### src/rtl/fetch_unit.sv
// fetch_unit: front-end fetch stage.
// Owns the program counter, presents it to a combinational instruction
// memory and captures {pc, instr} into a small in-order queue that decode
// drains with a valid/ready handshake. A redirect flushes the queue and
// restarts fetch at a new address.
module fetch_unit #(
  parameter logic [31:0] RESET_PC = 32'h0000_0000,
  parameter int unsigned DEPTH    = 4
) (
  input  logic                     clk,
  input  logic                     rst,
  output logic [31:0]              imem_pc,
  input  logic [31:0]              imem_instr,
  input  logic                     redirect_valid,
  input  logic [31:0]              redirect_pc,
  output logic                     out_valid,
  input  logic                     out_ready,
  output logic [31:0]              out_instr,
  output logic [31:0]              out_pc,
  output logic [$clog2(DEPTH):0]   count
);

  localparam int unsigned PTR_W = $clog2(DEPTH);
  localparam int unsigned CNT_W = PTR_W + 1;
  localparam logic [CNT_W-1:0] FULL_COUNT = CNT_W'(DEPTH);

  logic [31:0]      fetch_pc_q, fetch_pc_d;
  logic [PTR_W-1:0] head_q, head_d;
  logic [PTR_W-1:0] tail_q, tail_d;
  logic [CNT_W-1:0] count_q, count_d;
  logic [31:0]      pc_mem_q    [DEPTH];
  logic [31:0]      pc_mem_d    [DEPTH];
  logic [31:0]      instr_mem_q [DEPTH];
  logic [31:0]      instr_mem_d [DEPTH];

  logic deq;
  logic enq;

  // Handshake decode: a full queue may still accept a new word when the head
  // leaves in the same cycle, which keeps throughput at one word per cycle.
  always_comb begin
    deq = (count_q != '0) & out_ready;
    enq = ~redirect_valid & ((count_q != FULL_COUNT) | deq);
  end

  // Next-state for PC, pointers, occupancy and storage; redirect wins over
  // both enqueue and the occupancy bookkeeping of a same-cycle dequeue.
  always_comb begin
    fetch_pc_d  = fetch_pc_q;
    head_d      = head_q;
    tail_d      = tail_q;
    count_d     = count_q;
    pc_mem_d    = pc_mem_q;
    instr_mem_d = instr_mem_q;

    if (enq) begin
      pc_mem_d[tail_q]    = fetch_pc_q;
      instr_mem_d[tail_q] = imem_instr;
      tail_d              = tail_q + PTR_W'(1);
      fetch_pc_d          = fetch_pc_q + 32'd4;
    end

    if (deq) begin
      head_d = head_q + PTR_W'(1);
    end

    unique case ({enq, deq})
      2'b10:   count_d = count_q + CNT_W'(1);
      2'b01:   count_d = count_q - CNT_W'(1);
      default: count_d = count_q;
    endcase

    if (redirect_valid) begin
      head_d     = '0;
      tail_d     = '0;
      count_d    = '0;
      fetch_pc_d = redirect_pc;
    end
  end

  // State registers; reset clears every storage entry so the head reads zero.
  always_ff @(posedge clk) begin
    if (rst) begin
      fetch_pc_q <= RESET_PC;
      head_q     <= '0;
      tail_q     <= '0;
      count_q    <= '0;
      for (int i = 0; i < DEPTH; i++) begin
        pc_mem_q[i]    <= '0;
        instr_mem_q[i] <= '0;
      end
    end else begin
      fetch_pc_q  <= fetch_pc_d;
      head_q      <= head_d;
      tail_q      <= tail_d;
      count_q     <= count_d;
      pc_mem_q    <= pc_mem_d;
      instr_mem_q <= instr_mem_d;
    end
  end

  // Outputs come straight from registered state; no input reaches them.
  always_comb begin
    imem_pc   = fetch_pc_q;
    out_valid = (count_q != '0);
    out_pc    = pc_mem_q[head_q];
    out_instr = instr_mem_q[head_q];
    count     = count_q;
  end

endmodule
### config.mk
export PLATFORM = ihp-sg13g2
export DESIGN_NAME = fetch_unit
export DESIGN_NICKNAME = d
export VERILOG_FILES = /design/src/rtl/fetch_unit.sv
export SDC_FILE = /design/constraint.sdc
export NUM_CORES = 1
export LEC_CHECK = 0
export ABC_AREA = 1
export ABC_CLOCK_PERIOD_IN_PS = 3400
export BUFFER_PORTS_ARGS = -buffer_cell sg13g2_buf_2
export CAP_MARGIN = 0
export CORE_UTILIZATION = 45
export CTS_BUF_LIST = sg13g2_buf_4
export CTS_CLUSTER_DIAMETER = 150
export DETAILED_ROUTE_END_ITERATION = 12
export HOLD_SLACK_MARGIN = 0.03
export PLACE_DENSITY_LB_ADDON = 0.2
export SKIP_LAST_GASP = 1
export SYNTH_ARGS = -nofsm -noshare
export SYNTH_HDL_FRONTEND = slang
export SYNTH_SLANG_ARGS = --single-unit
### constraint.sdc
create_clock -name clk -period 3.4 [get_ports clk]
set_clock_uncertainty 0.1 [all_clocks]
set_input_delay 0.17 -clock clk [delete_from_list [all_inputs] [get_ports clk]]
set_output_delay 0.17 -clock clk [all_outputs]
set_load 0.03 [all_outputs]
# Word level (Yosys, flattened, before mapping)
# Cells that the tools add are included.
[totals]
register_bits = 295
elab_cells = 47
out_inout_bits = 100
input_bits = 68
[op_classes]
reduce_logical = 5
muxes = 13
order_cmp = 3
eq_ne = 3
bitwise_logic = 6
n_addsub = 5
[op_table]
columns = ["operator", "count"]
rows = [
  ["$bwmux 128", 2],
  ["$mux 32", 7],
  ["$bmux 32 s2", 2],
  ["$demux 32 s2", 1],
  ["$add 32x3->32 const B", 1],
  ["$ge 3x3->1 const B", 2],
  ["$not 2->3", 2],
  ["$pmux 3 s2", 1],
  ["$add 2x1->2 const B", 2],
  ["$reduce_bool 2->1", 2],
  ["$add 3x1->3 const B", 1],
  ["$lt 3x1->1 const B", 1],
  ["$ne 3x3->1 const B", 1],
  ["$reduce_bool 3->1", 1],
  ["$sub 3x1->3 const B", 1],
  ["$and 1x1->1", 2],
  ["$eq 2x1->1 const B", 1],
  ["$eq 2x2->1 const B", 1],
  ["$reduce_or 2->1", 1],
  ["$logic_and 1x1->1", 1],
  ["$not 1->1", 1],
  ["$or 1x1->1", 1],
]

# Longest topological paths before layout
# Gate-level depths: netlist of the first run.
[logic_depth]
word_depth = 6
mapped_depth = 16
depth_no_buf = 15

# Worst setup path after synthesis of the first run
# Ideal clock, no wire load.
[synth_timing]
path_type = "register to register"
from = "register fetch_pc_q[4], in the netlist imem_pc[4]"
to = "register fetch_pc_q[31], in the netlist imem_pc[31]"
period_less_slack_ps = 2534
arrival_ps = 2310
setup_ps = 124
path_buffers = 1
setup_slack_ps = 866
path_stages_with_launch = 17
required_ps = 3176
path_cell_list = "dfrbpq_1 buf_8 nand3_1 nor3_2 nand4_1 nor3_2 nand4_1 nor3_2 nand4_1 nor3_2 nand4_1 nor3_2 nand3_1 nand2_1 nand3_1 nand2_1 a21oi_2"
[synth_via]
elab_chain_cells = 3
[synth_rtl]
columns = ["item", "line", "rtl"]
rows = [
  ["start, declared", "27", "logic [31:0] fetch_pc_q, fetch_pc_d;"],
  ["start signal, assigned", "93", "fetch_pc_q <= fetch_pc_d;"],
  ["$add 32x3->32", "60", "fetch_pc_d = fetch_pc_q + 32'd4;"],
  ["$mux 32", "56", "if (enq) begin"],
  ["$mux 32", "73", "if (redirect_valid) begin"],
]
# Every way passes these cells. The select of a mux whose other input is x is not followed.
# A chain may end at the register's enable or synchronous reset.

# Worst setup path after layout of the first run
# Same ends and word-level chain as after synthesis.

==> flow_summary.json, run 1 <==
{
  "synth_area_sq_mm": 0.0264,
  "synth_compound_area_share_pct": 27.3,
  "max_stage_delay_ns": 0.28,
  "maxCapViolations": 0,
  "grt_overflow_total": 0,
  "dr.first_iter.drc_count": 557,
  "ant_nets": 0,
  "min_from": "redirect_pc[31]",
  "finalHoldViolCount": 0,
  "timing.final.crit_share_pct": 84.2,
  "synth_top_area_cell": "dfrbpq_1",
  "synth_xor_area_share_pct": 0.330,
  "leakagePower_nw": 1700,
  "portBuffers": 167,
  "yosys.area_share.simple_pct": 7.23,
  "final_util_pct": 55.8,
  "crit_type": "flop to flop",
  "switching_share_pct": 17.8,
  "fin_crit_ns": 2.86,
  "synth_comb_area_leader": "compound AO/OA/AOI/OAI gates",
  "syn_inst": 1755,
  "ir_worst_vdd_v": 0.00279,
  "slew_headroom_pct": 80.4,
  "r2r-start": "imem_pc[4]$_SDFFE_PP0P_",
  "p_total_mw": 6.76,
  "vias": 13009,
  "clkTransAtPathRegs_ns": 0.05,
  "dp_hpwl_mm": 42.6,
  "cts_buffer_depth": 3,
  "clkPwrFrac_pct": 19.3,
  "drive_above_1_share_pct": 9.44,
  "cts_root_buf": "buf_4",
  "numCtsBuffers": 46,
  "viasPerCell": 5.48,
  "fmax_mhz": 349,
  "pwr-share-comb_pct": 8.7,
  "finalSetupViolCount": 0,
  "drv_slew": 0,
  "grt_first_pass_wirelength_mm": 86.9,
  "core_sq_mm": 0.0575,
  "cp_top_family": "simple AND/OR/NAND/NOR gates",
  "crit_fanout": 7,
  "p_seq_share_pct": 72.0,
  "yosys.cell_types.count": 26,
  "drv_fanout": 0,
  "status": "complete, no violations",
  "crit_cells": 15,
  "syn_to_final_growth_pct": 21.7,
  "htreeDepth": 3,
  "r2r_cells": 15,
  "n_tap_cell": 0,
  "muxShareOfSynthArea_pct": 0,
  "cpMaxStageDelayCell": "nand4_1",
  "gp_congestion": 0.532,
  "synth.area.top_cells": "dfrbpq_1 55%, a21oi_1 15%, o21ai_1 9.1%",
  "antenna_found_initial": 0,
  "worst_ep_required_time_ns": 3.58,
  "clk_latency_ns": 0.39,
  "crit_top_cell": "nor3_2",
  "track_usage_pct": 9.34,
  "end_kind": "flop",
  "die_x_um": 277,
  "hold_class": "primary input to flop",
  "cts_hold_buf": 69,
  "yosysWarningCount": 1,
  "firstDrtPassIters": 5,
  "ys_seq_area_share_pct": 54.8,
  "post_cts_resized": 0,
  "min_delay_path_depth": 4,
  "critPathArrivalTime_ns": 3.05,
  "ys_ff_latch": 295,
  "postCtsSetupBuffers": 0,
  "cts_tree": "done",
  "drt_wl_total_mm": 55.1,
  "power.density_mw_per_mm2": 210,
  "worstMarginPinSlew_ns": 0.491,
  "grt_pass1_vias": 13287,
  "crit_start": "imem_pc[4]$_SDFFE_PP0P_",
  "grt_max_degree": 9,
  "path_buf_inv": 0,
  "cts_sinks": 295,
  "rsz0062_at_grt": "no",
  "synth_top_area_share_pct": 54.8,
  "yosysMostFrequentCell": "a21oi_1",
  "fin_nets": 2439,
  "netlist_top_cells_count": "422 x a21oi_1, 295 x dfrbpq_1, 275 x inv_1",
  "row_count": 63,
  "drc": 0,
  "whs_ns": 0.0710,
  "avgSynthCellArea_sq_um": 15.0,
  "switching_power_mw": 1.21,
  "crit_chain": "nand3_1 > nor3_2 > nand4_1 > nor3_2 > nand4_1 > nor3_2 > nand4_1 > nor3_2 > nand4_1 > nor3_2 > nand3_1 > nand2_1 > nand3_1 > nand2_1 > a21oi_2",
  "p_int_mw": 5.55,
  "die-area_sq_mm": 0.0768,
  "dieHeight_um": 277,
  "tns_ns": 0,
  "ys.flop_type": "dfrbpq_1",
  "start_util_pct": 45.9,
  "io_pins": 168,
  "wl_per_cell_um": 23.2,
  "startpoint_type": "flop",
  "n_antenna_cell": 0
}
power groups by stage:
stage	Combinational (mW)	Clock, mW	Sequential (mW)
floorplan	0.331	0	4.94
global placement	0.528	0	4.94
detailed placement	0.535	0	4.94
CTS	0.586	1.33	4.86
global route	0.654	1.46	4.87
finish	0.587	1.31	4.87
final cells by class:
type | count | area [sq um]
Inverter | 276 | 1500
Clock buffer | 49 | 711
Clock inverter | 1 | 5.44
Fill cell | 3317 | 25400
Multi-Input combinational cell | 1022 | 9210
Timing Repair Buffer | 435 | 4090
Sequential cell | 295 | 14500
Tie cell | 295 | 2140
path summary, 6_finish.rpt:
check / to / slack (ns)
max reg2reg: imem_pc[31]$_SDFFE_PP0P_ / 0.54
min: imem_pc[31]$_SDFFE_PP0P_ / 0.07
max: imem_pc[31]$_SDFFE_PP0P_ / 0.54
min reg2reg: pc_mem_q[42]$_SDFFE_PP0P_ / 0.19
per-stage QoR:
stage / setup slack (ns) / cells / area (sq um)
floorplan: 0.866 / 2049 / 28500
finish: 0.536 / 2373 / 32100
CTS: 0.510 / 2373 / 32100
global placement: 0.566 / 2254 / 30300
detailed placement: 0.511 / 2254 / 30300
global route: 0.0754 / 2373 / 32100
worst min-delay path, cell delays in order:
cell     delay (ns)
buf_2          0.07
a21o_1         0.17
nand2_1        0.07
a21oi_2        0.05
layout by cell type, fill, tap and decap left out, types with 2 or more instances in the layout:
master	synthesis	layout
dfrbpq_1	295	295
nand3b_1	3	3
a22oi_1	84	84
nand3_1	28	28
dlygate4sd3_1	0	69
tiehi	1	295
nand4_1	5	5
nor3_2	5	5
nor2_1	19	19
xnor2_1	5	5
o21ai_1	266	266
buf_4	0	49
a221oi_1	2	2
nand2_1	164	164
nor3_1	9	9
inv_1	275	276
buf_2	0	168
a21oi_1	422	422
nand2b_1	3	3
buf_1	158	198
routing by layer:
layer | wire (um) | global-route usage (%) | vias up | part of all wire, %
Metal5 | 0 | 0 | - | 0
Metal1 | - | - | 7031 | -
Metal4 | 1110 | 0.101 | 0 | 2.0
Metal2 | 29000 | 22.6 | 5801 | 53
Metal3 | 25100 | 15.3 | 177 | 45
registers in the layout, summed over array words and instances (netlist names):
| register | count |
|---|---|
| head_q | 2 |
| count | 3 |
| instr_mem_q | 128 |
| tail_q | 2 |
| imem_pc | 32 |
| pc_mem_q | 128 |
cells by family (layout without fill, tap and decap cells):
family,Yosys count,count (layout)
xor gates and xnor gates,6,6
buffers and inverters,437,761
and+or+nand+nor,240,240
other,1,295
DFF,295,295
AOI/OAI and AO/OA,776,776
Power figures use the tool's default switching activity.
==> run 2, diff against run 1 <==
Settings changed: ABC_AREA 1 to 0, ABC_CLOCK_PERIOD_IN_PS 3400 to 2600.
Clock period 3.4 ns to 2.6 ns, I/O delays scaled along.
==> run 2 against run 1 <==
  * Cell area is 0.73% higher
  * Final cell count is 10% lower
  * Synthesized cell count is 14% lower
  * Count of clock-buffer cells in the layout stayed put
  * First-iteration DRC count is 18% higher
  * Critical path depth is 10 lower
==> flow_summary.json, run 2 <==
{
  "crit_chain": "buf_2 > buf_2 > buf_1 > mux4_1 > buf_2",
  "layout_commonest_cell": "nand2_1",
  "crit_type": "flop to output pin",
  "yosysMostFrequentCell": "nand2_1",
  "postCtsSetupBuffers": 0,
  "drv_fanout": 0,
  "worst_ep_required_time_ns": 2.37,
  "hold_class": "primary input to flop",
  "cts_tree": "done",
  "grt_overflow_total": 0,
  "drt_wl_total_mm": 57.6,
  "startpoint_type": "flop",
  "finalSetupViolCount": 0,
  "timing.final.crit_share_pct": 79.6,
  "max_stage_delay_ns": 0.35,
  "fin_crit_ns": 2.07,
  "leakagePower_nw": 1790,
  "synth.area.top_cells": "dfrbpq_1 54%, nand2_1 15%, a21oi_1 9.6%",
  "syn_to_final_growth_pct": 21.2,
  "core_sq_mm": 0.0588,
  "io_pins": 168,
  "n_tap_cell": 0,
  "numCtsBuffers": 46,
  "yosys.cell_types.count": 28,
  "syn_inst": 1508,
  "end_kind": "output pin",
  "n_antenna_cell": 0,
  "ant_nets": 0,
  "grt_pass1_vias": 12614,
  "dp_slack_ns": 0.707,
  "gp_congestion": 0.525,
  "fin_nets": 2201,
  "synth_area_sq_mm": 0.0267,
  "vias": 12146,
  "status": "complete, no violations",
  "row_count": 64,
  "slew_headroom_pct": 78.0,
  "track_usage_pct": 9.66,
  "die-area_sq_mm": 0.0776,
  "setup_ws_ns": 0.530,
  "clk_latency_ns": 0.41,
  "grt_first_pass_wirelength_mm": 88.8,
  "min_delay_path_depth": 4,
  "start_util_pct": 45.4,
  "nFillCells": 3221,
  "worstMarginPinSlew_ns": 0.552,
  "ys_seq_area_share_pct": 54.2,
  "synth_top_area_share_pct": 54.2,
  "cpMaxStageDelayCell": "dfrbpq_1",
  "cts_root_buf": "buf_4",
  "dp_hpwl_mm": 43.2,
  "yosysWarningCount": 1,
  "clkTransAtPathRegs_ns": 0.06,
  "r2r_cells": 7,
  "wl_per_cell_um": 27.0,
  "grt_max_degree": 9,
  "netlist_top_cells_count": "540 x nand2_1, 295 x dfrbpq_1, 283 x a21oi_1",
  "rsz0062_at_grt": "no",
  "ys_ff_latch": 295,
  "synth_top_area_cell": "dfrbpq_1",
  "cts_buffer_depth": 3,
  "ir_worst_vdd_v": 0.00563,
  "power.density_mw_per_mm2": 270,
  "crit_top_cell": "buf_2",
  "htreeDepth": 3,
  "die_x_um": 279,
  "antenna_found_initial": 0,
  "crit_fanout": 8,
  "drive_above_1_share_pct": 11.4,
  "maxCapViolations": 0,
  "dieHeight_um": 279,
  "critPathArrivalTime_ns": 1.84,
  "viasPerCell": 5.69,
  "fmax_mhz": 483,
  "ys.flop_type": "dfrbpq_1",
  "cts_sinks": 295,
  "dr.first_iter.drc_count": 659,
  "portBuffers": 167,
  "tns_ns": 0,
  "firstDrtPassIters": 5,
  "mostFrequentLayoutCells": "540 x nand2_1, 295 x dfrbpq_1, 295 x tiehi",
  "drv_slew": 0,
  "finalHoldViolCount": 0,
  "drc": 0,
  "avgSynthCellArea_sq_um": 17.7
}
-- run 2: cell types whose count changed after synthesis, sizes merged, moves of 13 or more --
cell / delta
a22oi: -84
a21oi: -140
mux4: +64
inv: -262
nor3: +13
o21ai: -248
nand3: -15
nand2: +376
nor4: +15
-- run 2: repair_timing --
action                                  4_1_cts  5_1_grt
endpoints found under the setup margin        0        0
endpoints found under the hold margin       179        0
hold buffers                                 74        0
resized for setup                             0        0
-- run 2: final cells by class --
type	instances	area [sq um]	area share, %
multi-input cells	1044	10700	33.2
flip-flops and latches	295	14500	44.7
inverters	14	76.2	0.236
clock inverters	1	5.44	0.0168
clock buffers	49	711	2.20
repair buffers	437	4210	13.0
tie cells	295	2140	6.62
-- run 2: cells by family (layout without fill, tap and decap cells) --
kind of cell / count (synthesis) / after routing / synth area share [%]
other: 1 / 295 / 0.0272
buffers and inverters: 168 / 501 / 5.57
AOI/OAI and AO/OA: 303 / 303 / 10.3
xor gates and xnor gates: 19 / 19 / 1.03
and+or+nand+nor: 652 / 652 / 19.3
muxes: 70 / 70 / 9.55
DFF: 295 / 295 / 54.2
-- run 2: power by group --
part	switching (mW)	internal (mW)	total, mW
clock	1.02	0.698	1.72
sequential	0.0580	6.24	6.30
combinational	0.421	0.278	0.700
-- run 2: worst max-delay path, delay by kind of cell (launching register included) --
kind,cells,cell delay [ns]
buffers and inverters,4,0.85
multiplexers,1,0.22
flip-flops,1,0.35
-- run 2: layer usage --
layer	track usage (%)	wire (um)
Metal2	23.9	30800
Metal3	15.5	25800
Metal4	0.0333	890
Metal5	0	8
-- run 2: path summary, 6_finish.rpt --
path | start | end | slack [ns]
max | head_q[1]$_SDFFE_PP0P_ | out_instr[4] | 0.53
min | redirect_pc[14] | imem_pc[14]$_SDFFE_PP0P_ | 0.18
max reg2reg | count[2]$_SDFFE_PP0P_ | pc_mem_q[26]$_SDFFE_PP0P_ | 0.72
min reg2reg | pc_mem_q[27]$_SDFFE_PP0P_ | pc_mem_q[27]$_SDFFE_PP0P_ | 0.20
-- run 2: per-stage QoR --
step           cell area [sq um]  std cells  total power [mW]  utilization (%)  hold WS (ns)
6_report                   32300       2135              8.72             55.0         0.179
5_1_grt                    32300       2135              8.98             55.0         0.158
4_1_cts                    32300       2135              8.74             55.0         0.160
3_5_place_dp               30400       2011              7.03             51.8         0.190
3_3_place_gp               30400       2008              7.02             51.7         0.185
2_1_floorplan              28800       1802              6.80                -         0.136
